$ cat config.mk
export PLATFORM = ihp-sg13g2
export DESIGN_NAME = pc_call_unit
export DESIGN_NICKNAME = d
export VERILOG_FILES = /design/src/rtl/pc_pkg.sv /design/src/rtl/return_stack.sv /design/src/rtl/pc_call_unit.sv
export SDC_FILE = /design/constraint.sdc
export NUM_CORES = 1
export LEC_CHECK = 0
export BUFFER_PORTS_ARGS = -buffer_cell sg13g2_buf_4
export CORE_MARGIN = 24
export CORE_UTILIZATION = 25
export DETAILED_ROUTE_END_ITERATION = 8
export MAX_ROUTING_LAYER = Metal4
export SLEW_MARGIN = 15
export SYNTH_ARGS = -nofsm -noshare
export SYNTH_HDL_FRONTEND = slang
export SYNTH_HIERARCHICAL = 1
export SYNTH_SLANG_ARGS = --single-unit
$ cat constraint.sdc
create_clock -name clk_i -period 1.6 [get_ports clk_i]
set_clock_uncertainty 0.15 [all_clocks]
set_input_delay 0.32 -clock clk_i [delete_from_list [all_inputs] [get_ports clk_i]]
set_output_delay 0.32 -clock clk_i [all_outputs]
set_load 0.05 [all_outputs]
$ cat src/rtl/pc_pkg.sv
// Shared definitions for the program-counter / call unit.
// Holds the operation encoding and the priority encoder that chooses one
// operation per cycle from the decode/exec request lines.
package pc_pkg;

  typedef logic [2:0] pc_op_t;

  localparam pc_op_t PC_HOLD   = 3'd0;
  localparam pc_op_t PC_INC    = 3'd1;
  localparam pc_op_t PC_BRANCH = 3'd2;
  localparam pc_op_t PC_JUMP   = 3'd3;
  localparam pc_op_t PC_CALL   = 3'd4;
  localparam pc_op_t PC_RET    = 3'd5;

  // Priority: jump > call > ret > branch > en > hold. Reset is handled by the
  // registers themselves and sits above all of these.
  function automatic pc_op_t pc_sel_op(input logic jump, input logic call, input logic ret,
                                       input logic branch, input logic en);
    pc_op_t op;
    if (jump)        op = PC_JUMP;
    else if (call)   op = PC_CALL;
    else if (ret)    op = PC_RET;
    else if (branch) op = PC_BRANCH;
    else if (en)     op = PC_INC;
    else             op = PC_HOLD;
    return op;
  endfunction

endpackage

$ cat src/rtl/return_stack.sv
// LIFO return-address stack.
// Ports:
//   clk_i, rst_i   clock and synchronous active-high reset (clears depth only)
//   push_i, din_i  push din_i; ignored when full
//   pop_i          drop the top entry; ignored when empty (push wins if both)
//   top_o          current top entry (undefined when empty)
//   depth_o        number of entries held
//   full_o/empty_o combinational decodes of depth_o
module return_stack #(
  parameter int unsigned W     = 8,
  parameter int unsigned DEPTH = 4
) (
  input  logic                       clk_i,
  input  logic                       rst_i,
  input  logic                       push_i,
  input  logic                       pop_i,
  input  logic [W-1:0]               din_i,
  output logic [W-1:0]               top_o,
  output logic [$clog2(DEPTH+1)-1:0] depth_o,
  output logic                       full_o,
  output logic                       empty_o
);

  localparam int unsigned DW = $clog2(DEPTH + 1);
  localparam int unsigned IW = (DEPTH > 1) ? $clog2(DEPTH) : 1;

  logic [W-1:0]  mem_q [DEPTH];
  logic [DW-1:0] depth_q, depth_d;
  logic          do_push, do_pop;

  assign full_o  = (depth_q == DW'(DEPTH));
  assign empty_o = (depth_q == '0);
  assign do_push = push_i && !full_o;
  assign do_pop  = pop_i && !empty_o && !push_i;

  always_comb begin
    depth_d = depth_q;
    if (do_push)     depth_d = depth_q + DW'(1);
    else if (do_pop) depth_d = depth_q - DW'(1);
  end

  always_ff @(posedge clk_i) begin
    if (rst_i) depth_q <= '0;
    else       depth_q <= depth_d;
  end

  // Entry contents need no reset; depth alone decides what is valid.
  always_ff @(posedge clk_i) begin
    if (do_push) mem_q[IW'(depth_q)] <= din_i;
  end

  assign top_o   = mem_q[IW'(depth_q - DW'(1))];
  assign depth_o = depth_q;

endmodule

$ cat src/rtl/pc_call_unit.sv
// Fetch-stage program counter with relative branch, absolute jump, and
// call/return through a hardware return-address stack.
// Ports:
//   clk_i, rst_i       clock and synchronous active-high reset
//   en_i               increment when no other op is requested
//   jump_i/jump_addr_i absolute jump
//   branch_i/branch_off_i  PC-relative branch, signed offset
//   call_i/call_addr_i push addr+1 and go to call_addr_i
//   ret_i              pop the stack top into the PC
//   addr_o             registered PC
//   stack_depth_o, stack_full_o, stack_empty_o  stack status
//   fault_o            sticky overflow/underflow flag, cleared only by reset
module pc_call_unit
  import pc_pkg::*;
#(
  parameter int unsigned       ADDR_W      = 8,
  parameter int unsigned       STACK_DEPTH = 4,
  parameter logic [ADDR_W-1:0] RESET_ADDR  = '0
) (
  input  logic                             clk_i,
  input  logic                             rst_i,
  input  logic                             en_i,
  input  logic                             jump_i,
  input  logic [ADDR_W-1:0]                jump_addr_i,
  input  logic                             branch_i,
  input  logic [ADDR_W-1:0]                branch_off_i,
  input  logic                             call_i,
  input  logic [ADDR_W-1:0]                call_addr_i,
  input  logic                             ret_i,
  output logic [ADDR_W-1:0]                addr_o,
  output logic [$clog2(STACK_DEPTH+1)-1:0] stack_depth_o,
  output logic                             stack_full_o,
  output logic                             stack_empty_o,
  output logic                             fault_o
);

  logic [ADDR_W-1:0] addr_q, addr_d;
  logic              fault_q, fault_d;
  logic [ADDR_W-1:0] addr_inc;
  logic [ADDR_W-1:0] stack_top;
  logic              push, pop;
  pc_op_t            op;

  assign op       = pc_sel_op(jump_i, call_i, ret_i, branch_i, en_i);
  assign addr_inc = addr_q + ADDR_W'(1);
  assign push     = (op == PC_CALL) && !stack_full_o;
  assign pop      = (op == PC_RET) && !stack_empty_o;

  return_stack #(
    .W     (ADDR_W),
    .DEPTH (STACK_DEPTH)
  ) u_stack (
    .clk_i   (clk_i),
    .rst_i   (rst_i),
    .push_i  (push),
    .pop_i   (pop),
    .din_i   (addr_inc),
    .top_o   (stack_top),
    .depth_o (stack_depth_o),
    .full_o  (stack_full_o),
    .empty_o (stack_empty_o)
  );

  always_comb begin
    addr_d = addr_q;
    case (op)
      PC_INC:    addr_d = addr_inc;
      PC_BRANCH: addr_d = addr_q + branch_off_i;
      PC_JUMP:   addr_d = jump_addr_i;
      PC_CALL:   if (push) addr_d = call_addr_i;
      PC_RET:    if (pop)  addr_d = stack_top;
      default:   addr_d = addr_q;
    endcase
  end

  // Overflow/underflow are the only ways to set the flag.
  assign fault_d = fault_q || ((op == PC_CALL) && stack_full_o)
                           || ((op == PC_RET) && stack_empty_o);

  always_ff @(posedge clk_i) begin
    if (rst_i) begin
      addr_q  <= RESET_ADDR;
      fault_q <= 1'b0;
    end else begin
      addr_q  <= addr_d;
      fault_q <= fault_d;
    end
  end

  assign addr_o  = addr_q;
  assign fault_o = fault_q;

endmodule

### After elaboration in Yosys (flattened, before gate mapping)

Memory sizes are Yosys's and may differ from the RTL's.
Cells that the tools add are included.

* bits in registers: 12
* bits in latches: 0
* memory bits (writable): 32
* memory bits (read-only): 0
* bits of input ports: 31
* output and inout bits: 14
* logic and storage cells: 44
* memories: 1

* add/sub/neg operators: 4
* multipliers: 0
* divide/modulo/power cells: 0
* order comparisons: 0
* equality and inequality tests: 8
* shift operators: 0
* multiplexer cells: 12
* bitwise gates (word level): 0
* reduce and logical (&&, ||, !) cells: 16

Memories
* u_stack.mem_q: words 4, bits a word 8, rd ports 1, clocked after Yosys merged registers in 0, wr ports 1, line return_stack.sv:27 `logic [W-1:0] mem_q [DEPTH];`

Operators with widths (count)
* $pmux 8 s5: 1
* $mux 8: 2
* $mux 3: 5
* $eq 3x3->1 const B: 3
* $add 8x1->8 const B: 1
* $add 8x8->8: 1
* $logic_and 1x1->1: 7
* $eq 3x2->1 const B: 2
* $reduce_bool 5->1: 1
* $ne 2x1->1 const B: 2
* $add 3x1->3 const B: 1
* $eq 3x1->1 const B: 1
* $logic_not 1->1: 3
* $logic_not 3->1: 1
* $mux 1: 3
* $reduce_and 3->1: 1
* $sub 3x1->3 const B: 1
* $logic_or 1x1->1: 2
* $mux 2: 1
* $reduce_bool 2->1: 1

### Depth between registers and ports, before layout

Gate-level depths: netlist of run 1.

* word-level depth: 11
* depth in mapped cells: 10
* depth with buffers taken out: 9

### Modules after synthesis

The synthesis of run 1 kept the hierarchy.

Modules (own cells, without submodules)
* return_stack: instances 1, cells each 109, area an instance 2990.1 µm², sequential area each 1714.6 µm²
* pc_call_unit: instances 1, cells each 172, area an instance 2091.5 µm², sequential area each 440.9 µm²

### Least setup slack after synthesis of run 1

Ideal clock, no wire load.

* path type: register to register
* start point: register u_stack.depth_q[0], in the netlist u_stack/depth_o[0]
* end point: register addr_q[1], in the netlist addr_o[1]
* setup time: 125 ps
* data arrival time: 1834 ps
* required time: 1325 ps
* setup slack: -509 ps
* stages on the path, launching flop included: 11
* path buffers: 3
* clock period less this slack: 2109 ps
* cell sequence: dfrbpq_1 -> buf_8 -> buf_2 -> nor3_1 -> nand2_1 -> a21oi_1 -> nor2_1 -> buf_2 -> o21ai_1 -> a22oi_1 -> nor2_1

* longest elaborated chain between the ends: 5
* elaborated cells on any way between the ends: 13
* classes of those cells: add/sub: 1; eq/ne: 3; mux: 2; reduce/logical: 6; memory: 1

RTL lines
* from (decl): line return_stack.sv:28 `logic [DW-1:0] depth_q, depth_d;`
* from (signal assigned): line return_stack.sv:44 `else depth_q <= depth_d;`
* $eq 3x3->1: line return_stack.sv:31 `assign full_o = (depth_q == DW'(DEPTH));`
* named net stack_full_o: line pc_call_unit.sv:32 `output logic stack_full_o,`
* $logic_not 1->1: line pc_call_unit.sv:46 `assign push = (op == PC_CALL) && !stack_full_o;`
* $logic_and 1x1->1: line pc_call_unit.sv:46
* $ne 2x1->1 (no source line)
* $reduce_and 3->1 (no source line)
* to (signal assigned): line pc_call_unit.sv:85 `addr_q <= addr_d;`
* to (decl): line pc_call_unit.sv:37 `logic [ADDR_W-1:0] addr_q, addr_d;`

The timed path passes the listed nets, and every way through them passes these cells. The select of a mux whose other input is x is not followed.
A chain may end at the register's enable or synchronous reset.

### Final worst setup path of run 1

* start point: register u_stack.depth_q[0], in the netlist u_stack/depth_o[0]
* end point: register addr_q[4], in the netlist addr_o[4]

* elaborated cells on any way between the ends: 13
* classes of those cells: add/sub: 1; eq/ne: 3; mux: 2; reduce/logical: 6; memory: 1

RTL lines
* $sub 3x1->3
* $mem_v2 4x8
* named net stack_top[4]: line pc_call_unit.sv:40 `logic [ADDR_W-1:0] stack_top;`
* $mux 8: line pc_call_unit.sv:71 `PC_RET: if (pop) addr_d = stack_top;`
* $pmux 8 s5: line pc_call_unit.sv:66 `case (op)`

The timed path passes the listed nets, and every way through them passes these cells. The select of a mux whose other input is x is not followed.

==> out/results.txt, run 1 <==
Of the total power, combinational logic draws 17.1%. The clock reaches the later pin of the worst-skew pair after 0.17 ns. The library cells used most frequently in the layout, excluding fill and tap cells, are sg13g2_buf_4, sg13g2_tiehi, sg13g2_dfrbpq_1.

The internal power of the cells totals 2.47 mW. The library cell used most frequently in the layout, excluding fill and tap cells, is sg13g2_buf_4. The worst-case IR drop observed on VDD is 10.6 mV. For the number of failing hold endpoints at the final stage, the log shows 0.

The power consumption is 3.09 mW. The horizontal die dimension came out at 191 µm. The depth of the worst hold-timing path was 2. Routability congestion estimate: 0.621. The global-route wire length before repair came out at 16300 µm.

The worst setup path is captured at a register. The setup TNS is 0 ns, and the overall via count from detail_route is 2371. The net switching fraction of the power works out to 20.1%. Dividing total power by cell area gives a power density of 492 nW/µm². The y dimension of the die came out at 191 µm. The cell count after synthesis came out at 281. Of all cell types, the one taking the most synthesized area is sg13g2_dfrbpq_1. Setup repair after global routing left no endpoint under its margin.

The Yosys warning count came out at 4. A synthesized cell averages 18.1 µm². Following the worst setup path forward leads to its endpoint at addr_o[4]$_SDFFE_PP0P_. In the routed design, unresolved DRC markers number 0. The maximum number of pins on one net before global-route repair was 9; the routed length on Metal4 was 199 µm.

The number of global-route vias before repair is 2414, and the routed wire length per instance is 26.8 µm. In this run the standard cell core region covers 19900 µm². The worst pin sits at a relative slew slack of 90.7%. The cell area after placement came out at 6040 µm². In this run the remaining antenna-violating nets after routing total 0. The net count of the finished layout is 422. The run gives 0 as the max-slew violation total from the final report. TritonCTS built the clock tree. The number of max-fanout violations in the final report is 0.

The most common flop cell mapped by yosys is sg13g2_dfrbpq_1. The number of CTS-inserted buffers is 9, and the wire length on Metal2 is 6150 µm. The run gives 4180 µm as the total length of routed Metal3 wires.

For flop-to-flop paths, the worst setup slack is 0.13 ns. For the pin with the worst max-slew slack, the measured transition is 0.233 ns. Of all nets on the critical path, the largest fanout is 7. Via count normalized by instance count: 6.03. The buffer cell driving the clock tree root was sg13g2_buf_8. The finished cells cover 6270 µm².

After the first detailed-routing iteration, the DRC count stood at 124. The tools report the residual overflow from global routing as 0. The overall routing resource usage came out at 5.47%.

For the worst flop-to-flop path, the logic depth is 6. The port buffer count came out at 44. The count of different cell masters after synthesis came out at 36.

The worst setup timing slack at the placement stage was 0.0189 ns; the number of maximum-capacitance violations was 0. The count of hold-fix buffers inserted at cts was 0. The worst setup path category was register to register.

The logs give 8410 µm for the estimated wirelength of the detail-placed design and 37 for the number of rows created at floorplan. STA classifies the critical path startpoint as a register. Post-CTS timing repair inserted 0 buffers for setup. The classification of the worst-slack hold path was register to register. The number of H-tree levels was 3.

The startpoint of the worst register-to-register path is u_stack/depth_o[0]$_SDFFE_PP0P_. Subtracting the final worst setup slack from the clock period gives 1.47 ns. Sequential fraction of the synthesis area: 42.4%. The endpoint identified for the worst register-to-register timing path is addr_o[4]$_SDFFE_PP0P_. The post-CTS clock slew at the launch and capture registers of the worst setup and hold paths is 0.03 ns. The run finished with clean final reports. The starting utilization of the core area came out at 25.5%. The clock power share was 23.2%. Setup violations remaining at the end of the flow were counted as 0.

The tools report the switching power of the nets as 0.622 mW. The slack of the critical path is 0.132 ns. The number of inserted diodes is 0, and the proportion of layout cells with a drive suffix above 1 is 18.6%. The endpoint required time on the critical path is 1.49 ns, and the cell area after synthesis is 5080 µm². Counting flops and latches in the post-synthesis netlist gives 44.

The critical path launch point is u_stack/depth_o[0]$_SDFFE_PP0P_. The count of filler cells inserted in the layout was 1321. The critical path data arrival time was 1.36 ns; the number of clock sinks seen by CTS was 44. Maximum clock frequency: 681 MHz. Cells fill 31.5% of the core in the end. Across the placement rows, the number of tap cells is 0.

After synthesis, the cell types taking the most area are sg13g2_dfrbpq_1, sg13g2_mux2_1, sg13g2_mux4_1. In this run the biggest area consumer among cell types represents 42.4% of the synthesized area. No sink is reached through more buffers than the 2 on the longest clock path. The synthesis-to-finish area growth works out to 23.5%. The fraction of power consumed by sequential logic was 59.7%.

The analysis attributes to cell leakage a power of 886 nW. In the finished design, the share of the clock period the worst path needs comes to 91.7%. The logs give 36300 µm² for the area of the die and 0 for the initial antenna violation count. The first TritonRoute pass finished after 4 iterations.

The post-CTS resize count was 0; the total routed wirelength was 10500 µm. Number of top-level pins: 45.
-- worst min-delay path by stage --
stage                                   from                       endpoint  slack (ns)
5_1_grt                                rst_i             fault_o$_SDFF_PP0_        0.15
4_1_cts                                rst_i             fault_o$_SDFF_PP0_        0.15
2_1_floorplan  u_stack/mem_q[0][0]$_DFFE_PP_  u_stack/mem_q[0][0]$_DFFE_PP_        0.15
3_5_place_dp              fault_o$_SDFF_PP0_             fault_o$_SDFF_PP0_        0.15
6_report                  fault_o$_SDFF_PP0_             fault_o$_SDFF_PP0_        0.16
3_3_place_gp              fault_o$_SDFF_PP0_             fault_o$_SDFF_PP0_        0.15
-- power groups by stage --
stage	Sequential, mW	Combinational, mW	Clock (mW)
after global placement	1.85	0.519	0
after detailed placement	1.86	0.526	0
after floorplan	1.86	0.375	0
after CTS	1.85	0.531	0.735
after global routing	1.86	0.574	0.775
final	1.84	0.528	0.718
-- sequential cells by signal, summed over array words and instances (netlist names) --
signal           flops
addr_o               8
fault_o              1
u_stack/depth_o      3
u_stack/mem_q       32
-- cells in the mapped netlist (all sizes together) (4+ instances only) --
cell type	number
a22oi	13
buf	18
a221oi	7
nor2	20
o21ai	20
xor2	6
xnor2	13
mux4	8
nand3	5
nor3	6
inv	13
a21oi	18
dfrbpq	44
a21o	7
mux2	34
nor2b	4
nand2	19
or2	4
nand3b	4
-- critical path, stage by stage (launching register included) --
cell	delay, ns
sg13g2_dfrbpq_2	0.25
sg13g2_buf_2	0.22
sg13g2_mux4_1	0.28
sg13g2_a22oi_1	0.10
sg13g2_o21ai_1	0.09
sg13g2_nor4_1	0.13
sg13g2_a221oi_1	0.11
-- area by class of cell --
type / instances / area (µm²) / share of cell area (%)
clock inverters: 4 / 21.8 / 0.347
clock buffers: 9 / 212 / 3.38
tie cells: 44 / 319 / 5.09
inverters: 13 / 70.8 / 1.13
multi-input cells: 204 / 2610 / 41.5
flip-flops and latches: 44 / 2160 / 34.4
repair buffers: 75 / 884 / 14.1
-- metal layers --
metal	up-vias	part of all wire (%)	track usage [%]
Metal1	1228	-	-
Metal2	1092	58	10.8
Metal3	51	40	5.58
Metal4	0	1.9	0
Metal5	-	0	-
-- metrics by stage --
stage               hold slack [ns]  std cells
detailed placement            0.153        380
global placement              0.150        380
CTS                           0.154        393
floorplan                     0.149        323
global route                  0.150        393
finish                        0.156        393
-- kinds of logic after synthesis --
kind of cell,Yosys count,share of synthesized area (%)
xor+xnor,19,5.43
compound gates,65,13.3
other cells,2,0.286
simple gates,78,14.1
buf+inv,31,6.36
flops,44,42.4
mux,42,18.1
(Power assumes the default switching activity.)
==> inputs of run 2 (changes only) <==
--- a/config.mk
+++ b/config.mk
@@ -10,6 +10,7 @@
 export CORE_UTILIZATION = 25
 export DETAILED_ROUTE_END_ITERATION = 8
 export MAX_ROUTING_LAYER = Metal4
+export PLACE_DENSITY = 0.41
 export SLEW_MARGIN = 15
 export SYNTH_ARGS = -nofsm -noshare
 export SYNTH_HDL_FRONTEND = slang
==> run 2 against run 1 <==
Effect of this change: global-route usage rose by 0.44 points; worst hold slack got worse by 0.0030 ns; non-clock buffer count rose by 7; count of clock-buffer cells in the layout did not move; register-to-register slack improved by 0.03 ns; sequential share of layout area fell by 0.34 points; via count fell by 2.0%; worst setup slack improved by 0.032 ns; maximum frequency rose by 2.3%; power rose by 0.47%; core utilization rose by 0.34 points; combinational power rose by 1%; critical endpoint is now addr_o[6]$_SDFFE_PP0P_; largest cell class unchanged.
==> out/results.txt, run 2 (same netlist as run 1, synthesis figures left out) <==
The classification of the worst-slack hold path was primary input to register. The tools report the number of DRC violations after detailed-routing iteration 0 as 100 (-19%). TritonCTS built the clock tree. The length in cells of the worst reg-to-reg path is 9 (+3), and the count of filler cells inserted in the layout is 1344 (+1.7%). The worst setup timing slack at the placement stage was 0.0242 ns (+0.00539 ns); the relative max-transition margin was 90.6% (about the same). The global-route wire length before repair was 17100 µm (+4.7%); the well-tap cell count was 0 (unchanged). The transition at the pin with the smallest max-transition slack works out to 0.235 ns (+0.00150 ns). The flip-flop count of the largest register, all copies and words added works out to 32 (unchanged).

The number of rows created at floorplan is 37 (unchanged), and the via count normalized by instance count is 5.81 (-3.7%). The routability congestion estimate is 0.631 (+1.7%). The number of failing hold endpoints at the final stage is 0 (unchanged), and the buffer levels on the longest clock path is 2 (unchanged). The number of maximum-capacitance violations is 0 (unchanged).

The count of antenna-violating nets left after detailed routing was 0 (unchanged). The latest clock arrival within the worst-skew pair is 0.18 ns (about the same), and the maximum net fanout on the critical path is 7 (unchanged). The Metal4 track demand over resource is 0% (unchanged).

The overall routing resource usage was 5.91% (+0.44 points). The number of max-fanout violations in the final report is 0 (unchanged). The routed wire length per instance was 27.6 µm (+3.2%). STA classifies the critical path endpoint as a register. The library cell used most frequently in the layout, excluding fill and tap cells, is sg13g2_buf_4. The post-CTS clock slew at the launch and capture registers of the worst setup and hold paths works out to 0.03 ns (about the same). The run gives 44 (unchanged) as the number of clock sinks seen by CTS.

The y dimension of the die works out to 191 µm (unchanged). Leaving out fill and tap cells, the most frequent cells in the layout are sg13g2_buf_4, sg13g2_tiehi, sg13g2_dfrbpq_1. The endpoint required time on the critical path is 1.50 ns (about the same). Setup repair after global routing left no endpoint under its margin. The area of the die is 36300 µm² (unchanged), and the portion of the clock cycle consumed by the worst path in the final layout is 89.7% (-2.0 points). The number of global-route vias before repair is 2545 (+5.4%).

The flow ran to the end, and the final reports show no timing, DRC or antenna violations. The run gives 0 (unchanged) as the final routed DRC violation total. The port buffer count was 44 (unchanged).

Counting flops per register, the top entry is u_stack/mem_q. The buffer cell driving the clock tree root was sg13g2_buf_8. The logs give 429 (+1.7%) for the final net count and 25.5% (unchanged) for the starting utilization of the core area. The max-slew violation total from the final report was 0 (unchanged). For the initial antenna violation count, the log shows 0 (unchanged). The count of final setup violators was 0 (unchanged). The logs give 4 (unchanged) for the length of the first detailed-routing pass in iterations and 878 nW (-0.88%) for the standby leakage power. The number of CTS-inserted buffers was 9 (unchanged); the maximum clock frequency was 697 MHz (+2.3%). The number of H-tree levels was 3 (unchanged). After global routing, the most crowded layer is Metal2. The residual overflow from global routing is 0 (unchanged). The area of the placeable core was 19900 µm² (unchanged).

The tools report the count of hold-fix buffers inserted at cts as 0 (unchanged). The number of top-level pins is 45 (unchanged), and the horizontal die dimension is 191 µm (unchanged). The estimated wirelength of the detail-placed design is 8710 µm (+3.5%). The number of inserted diodes was 0 (unchanged). The logs give 10.8% (-0.025 points) for the global-route Metal2 utilization and 1.34 ns (-0.02 ns) for the critical path data arrival time.

The synthesis-to-finish area growth was 24.8%; the largest voltage drop on the vdd net was 4.80 mV (-55%). Overall via count from detail_route: 2323 (-2.0%). Worst setup path category: register to register. The proportion of layout cells with a drive suffix above 1 is 19.0% (+0.42 points). Areal power density over the cells: 489 nW/µm² (-0.59%). The logs give 6.72% (+1.1 points) for the Metal3 track demand over resource and 0.165 ns (+0.0325 ns) for the slack of the critical path. The clock period minus worst slack came out at 1.44 ns (-0.0325 ns). The type of origin of the critical path is a register. The depth of the worst hold-timing path came out at 2 (unchanged).

Final worst hold slack: 0.153 ns (-0.00298 ns). The total routed wirelength is 11100 µm (+5.1%), and the maximum number of pins on one net before global-route repair is 9 (unchanged).
## run 2: final timing paths
path,start,to,slack [ns]
setup / recovery,addr_o[3]$_SDFFE_PP0P_,addr_o[6]$_SDFFE_PP0P_,0.16
hold / removal,rst_i,fault_o$_SDFF_PP0_,0.15
setup reg to reg,addr_o[3]$_SDFFE_PP0P_,addr_o[6]$_SDFFE_PP0P_,0.16
hold reg to reg,fault_o$_SDFF_PP0_,fault_o$_SDFF_PP0_,0.16
## run 2: layout make-up
cell class	count	area (µm²)	share of cell area [%]
inverters	13	70.8	1.12
clock buffers	9	212	3.35
flip-flops and latches	44	2160	34.1
clock inverters	4	21.8	0.343
multi-input cells	204	2610	41.1
repair buffers	82	949	15.0
tie cells	44	319	5.04
## run 2: power breakdown
| part | switching (mW) | internal (mW) |
|---|---|---|
| logic | 0.246 | 0.288 |
| registers | 0.0788 | 1.76 |
| clock network | 0.306 | 0.421 |
| total | 0.631 | 2.47 |
## run 2: through the flow
stage	total power [mW]	area [µm²]	util, %	cells	TNS (ns)
floorplan	2.24	5480	-	323	-0.0594
global placement	2.40	6100	30.6	386	0
detailed placement	2.39	6100	30.6	386	0
CTS	3.14	6330	31.8	399	0
global route	3.25	6340	31.8	400	0
finish	3.10	6340	31.8	400	0
## run 2: routing by layer
layer / part of all wire, % / routed length, µm / up-vias
Metal5: 0 / 0 / -
Metal3: 44 / 4870 / 14
Metal4: 0.20 / 22 / 0
Metal1: - / - / 1239
Metal2: 56 / 6170 / 1070
## run 2: worst max-delay path, cell delays in order (launching register included)
cell             delay [ns]
sg13g2_dfrbpq_2        0.23
sg13g2_buf_1           0.11
sg13g2_nand2_1         0.05
sg13g2_a21oi_1         0.11
sg13g2_nand3b_1        0.12
sg13g2_a221oi_1        0.21
sg13g2_buf_1           0.12
sg13g2_xnor2_1         0.09
sg13g2_nand2_1         0.07
sg13g2_o21ai_1         0.04
## run 2: what timing repair did
action / in CTS / in global routing
endpoints found under the setup margin: 0 / 1
gates resized for setup: 0 / 1
setup buffers: 0 / 1
==> inputs of run 3 (changes only) <==
--- a/config.mk
+++ b/config.mk
@@ -10,7 +10,8 @@
 export CORE_UTILIZATION = 25
 export DETAILED_ROUTE_END_ITERATION = 8
 export MAX_ROUTING_LAYER = Metal4
-export PLACE_DENSITY = 0.41
+export PLACE_DENSITY_LB_ADDON = 0.3
+export REMOVE_ABC_BUFFERS = 1
 export SLEW_MARGIN = 15
 export SYNTH_ARGS = -nofsm -noshare
 export SYNTH_HDL_FRONTEND = slang
==> constraint.sdc (replaced) <==
create_clock -name clk_i -period 1.6 [get_ports clk_i]
set_clock_uncertainty 0.15 [all_clocks]
set_input_delay 0 -clock clk_i [delete_from_list [all_inputs] [get_ports clk_i]]
set_output_delay 0 -clock clk_i [all_outputs]
set_load 0.05 [all_outputs]
==> run 3 against run 2 <==
Effect of this change: wire length decreased by 4.6%; highest routed layer unchanged; cell count down 0.75%; combinational power up 1%; register-to-register slack got worse by 0.08 ns; core utilization about the same; critical endpoint is now addr_o[4]$_SDFFE_PP0P_; clock power fell by 3.0%; worst setup slack got worse by 0.079 ns; critical path depth down 3; sequential share of layout area down 0.12 points; first-iteration DRC count is 20% higher; power shrank 0.41%.
==> out/results.txt, run 3 (same netlist as run 1, synthesis figures left out) <==
The count of final setup violators came out at 0 (unchanged). The logs give 0 (unchanged) for the well-tap cell count and 36300 µm² (unchanged) for the area of the die. The horizontal die dimension is 191 µm (unchanged).

The run gives 8660 µm (-0.55%) as the estimated wirelength of the detail-placed design. The tools report the global-route wire length before repair as 16400 µm (-3.8%). The y dimension of the die was 191 µm (unchanged). For the endpoint required time on the critical path, the log shows 1.49 ns (about the same).

The flip-flop count of the largest register, all copies and words added was 32 (unchanged); the critical path data arrival time was 1.40 ns (+0.06 ns). The post-CTS clock slew at the launch and capture registers of the worst setup and hold paths works out to 0.03 ns (about the same). The flow ran to the end, and the final reports show no timing, DRC or antenna violations. The proportion of layout cells with a drive suffix above 1 is 17.4% (-1.6 points), and the maximum clock frequency is 660 MHz (-5.2%). For the buffer levels on the longest clock path, the log shows 2 (unchanged).

Leaving out fill and tap cells, the most frequent cells in the layout are sg13g2_dfrbpq_1, sg13g2_tiehi, sg13g2_buf_4. The length in cells of the worst reg-to-reg path came out at 6 (-3). The worst register-to-register path ends at addr_o[4]$_SDFFE_PP0P_. The run gives 0.619 (-1.9%) as the routability congestion estimate. The area of the placeable core was 19900 µm² (unchanged); the power consumption was 3.09 mW (-0.41%). Transition at the pin with the smallest max-transition slack: 0.325 ns (+0.0902 ns). The tools report the startpoint of the worst register-to-register path as u_stack/depth_o[0]$_SDFFE_PP0P_.

The setup slack on the worst flop-to-flop path was 0.09 ns (-0.08 ns); the number of DRC violations after detailed-routing iteration 0 was 120 (+20%). The port buffer count works out to 44 (unchanged). For the length of the first detailed-routing pass in iterations, the log shows 4 (unchanged).

The register with the most flip-flops in the final layout is u_stack/mem_q. The initial antenna violation count was 0 (unchanged); the number of maximum-capacitance violations was 0 (unchanged). The routed wire length per instance is 26.6 µm (-3.9%), and the maximum net fanout on the critical path is 7 (unchanged).

The worst setup timing slack at the placement stage was 0.106 ns (+0.0819 ns); the clock period minus worst slack was 1.51 ns (+0.0791 ns). Via count normalized by instance count: 5.99 (+3.2%). The overall via count from detail_route is 2380 (+2.5%), and the number of inserted diodes is 0 (unchanged). The number of top-level pins is 45 (unchanged). The number of rows created at floorplan was 37 (unchanged); the critical path's largest stage delay was 0.28 ns (+0.05 ns). For the number of CTS-inserted buffers, the log shows 9 (unchanged). The max-slew violation total from the final report is 0 (unchanged), and the total routed wirelength is 10500 µm (-4.6%). The latest clock arrival within the worst-skew pair is 0.17 ns (about the same), and the standby leakage power is 880 nW (+0.23%). The most critical setup path has its startpoint at u_stack/depth_o[0]$_SDFFE_PP0P_.

Walking the worst path, the cells encountered are buf_2, mux4_1, a22oi_1, o21ai_1, nor4_1, a221oi_1. Number of H-tree levels: 3 (unchanged). The tools report the largest voltage drop on the vdd net as 12.7 mV (+160%). The tools report the number of max-fanout violations in the final report as 0 (unchanged). Residual overflow from global routing: 0 (unchanged).

The starting utilization of the core area is 25.5% (unchanged). The final routed DRC violation total is 0 (unchanged). Overall routing resource usage: 5.54% (-0.37 points).

Kind of end point of the critical path: a register. The portion of the clock cycle consumed by the worst path in the final layout came out at 94.7% (+4.9 points). The final net count is 426 (-0.70%). The tools report the worst setup path endpoint as addr_o[4]$_SDFFE_PP0P_. Setup repair after global routing left no endpoint under its margin. Relative max-transition margin: 87.1% (-3.6 points). The number of failing hold endpoints at the final stage was 0 (unchanged); the number of global-route vias before repair was 2431 (-4.5%).

The number of clock sinks seen by CTS is 44 (unchanged), and the synthesis-to-finish area growth is 24.8% (about the same). Worst setup path category: register to register. The tools report the count of antenna-violating nets left after detailed routing as 0 (unchanged).

In this run the worst hold path is classified as primary input to register. The maximum number of pins on one net before global-route repair came out at 9 (unchanged). Areal power density over the cells: 487 nW/µm² (-0.44%). The type of origin of the critical path is a register. The slack of the critical path was 0.0854 ns (-0.0791 ns). TritonCTS built the clock tree. The tools report the buffer cell driving the clock tree root as sg13g2_buf_8. Library cell contributing the largest single delay on the critical path: sg13g2_mux4_1.
## run 3: changes by cell type in the layout (fill, tap and decap cells not counted)
| cell | before | now |
|---|---|---|
| sg13g2_dlygate4sd3_1 | 0 | 5 |
| sg13g2_nor2_2 | 1 | 2 |
| sg13g2_buf_8 | 9 | 10 |
| sg13g2_nor2_1 | 19 | 18 |
| sg13g2_a21oi_2 | 1 | 0 |
| sg13g2_dfrbpq_1 | 40 | 44 |
| sg13g2_a21oi_1 | 17 | 18 |
| sg13g2_dfrbpq_2 | 4 | 0 |
| sg13g2_buf_4 | 48 | 44 |
| sg13g2_buf_1 | 31 | 26 |
## run 3: cell type report
class                      count  area [µm²]
fill                        1329       13600
multi-input combinational    204        2600
sequential                    44        2160
timing repair buffer          79         960
tie                           44         319
clock buffer                   9         212
inverter                      13        70.8
clock inverter                 4        21.8
## run 3: per-layer routing
metal | up-vias | routed length [µm] | GRT usage [%]
Metal1 | 1239 | - | -
Metal2 | 1081 | 6120 | 11.0
Metal3 | 60 | 4200 | 5.57
Metal4 | 0 | 225 | 0
Metal5 | - | 0 | -
## run 3: timing repair
| action | CTS | global route |
|---|---|---|
| gates resized for setup | 0 | 3 |
| hold endpoints to repair | 7 | 0 |
| setup endpoints to repair | 0 | 5 |
| setup buffers | 0 | 2 |
| hold buffers | 5 | 0 |
## run 3: power by group
part	internal (mW)	switching (mW)
Clock	0.421	0.285
Combinational	0.292	0.249
Sequential	1.76	0.0817
Total	2.47	0.616
## run 3: how the worst min path moves through the flow
stage | cells past startpoint | endpoint | slack [ns] | from
after floorplan | 1 | addr_o[4]$_SDFFE_PP0P_ | -0.09 | rst_i
after global placement | 2 | fault_o$_SDFF_PP0_ | 0.007 | rst_i
after detailed placement | 2 | fault_o$_SDFF_PP0_ | 0.008 | rst_i
after CTS | 5 | addr_o[5]$_SDFFE_PP0P_ | 0.008 | jump_addr_i[5]
after global routing | 5 | addr_o[5]$_SDFFE_PP0P_ | 0.01 | jump_addr_i[5]
final | 5 | addr_o[5]$_SDFFE_PP0P_ | 0.01 | jump_addr_i[5]
## run 3: critical path, delay by kind of cell (launching register included)
kind	cells	cell delay, ns
flip-flops	1	0.22
multiplexers	1	0.28
buffers and inverters	1	0.20
AND/OR/NAND/NOR	1	0.15
AO/OA/AOI/OAI	3	0.38
## run 3: metrics by stage
stage                     utilization (%)  instances  setup TNS [ns]  area, µm²  hold WS [ns]
after floorplan                         -        305          -27.98       5130       -0.0942
after global placement               30.1        377               0       6000       0.00736
after CTS                            31.7        395               0       6310       0.00840
after detailed placement             30.1        377               0       6000       0.00801
after global routing                 31.8        397               0       6340        0.0112
final                                31.8        397               0       6340        0.0123
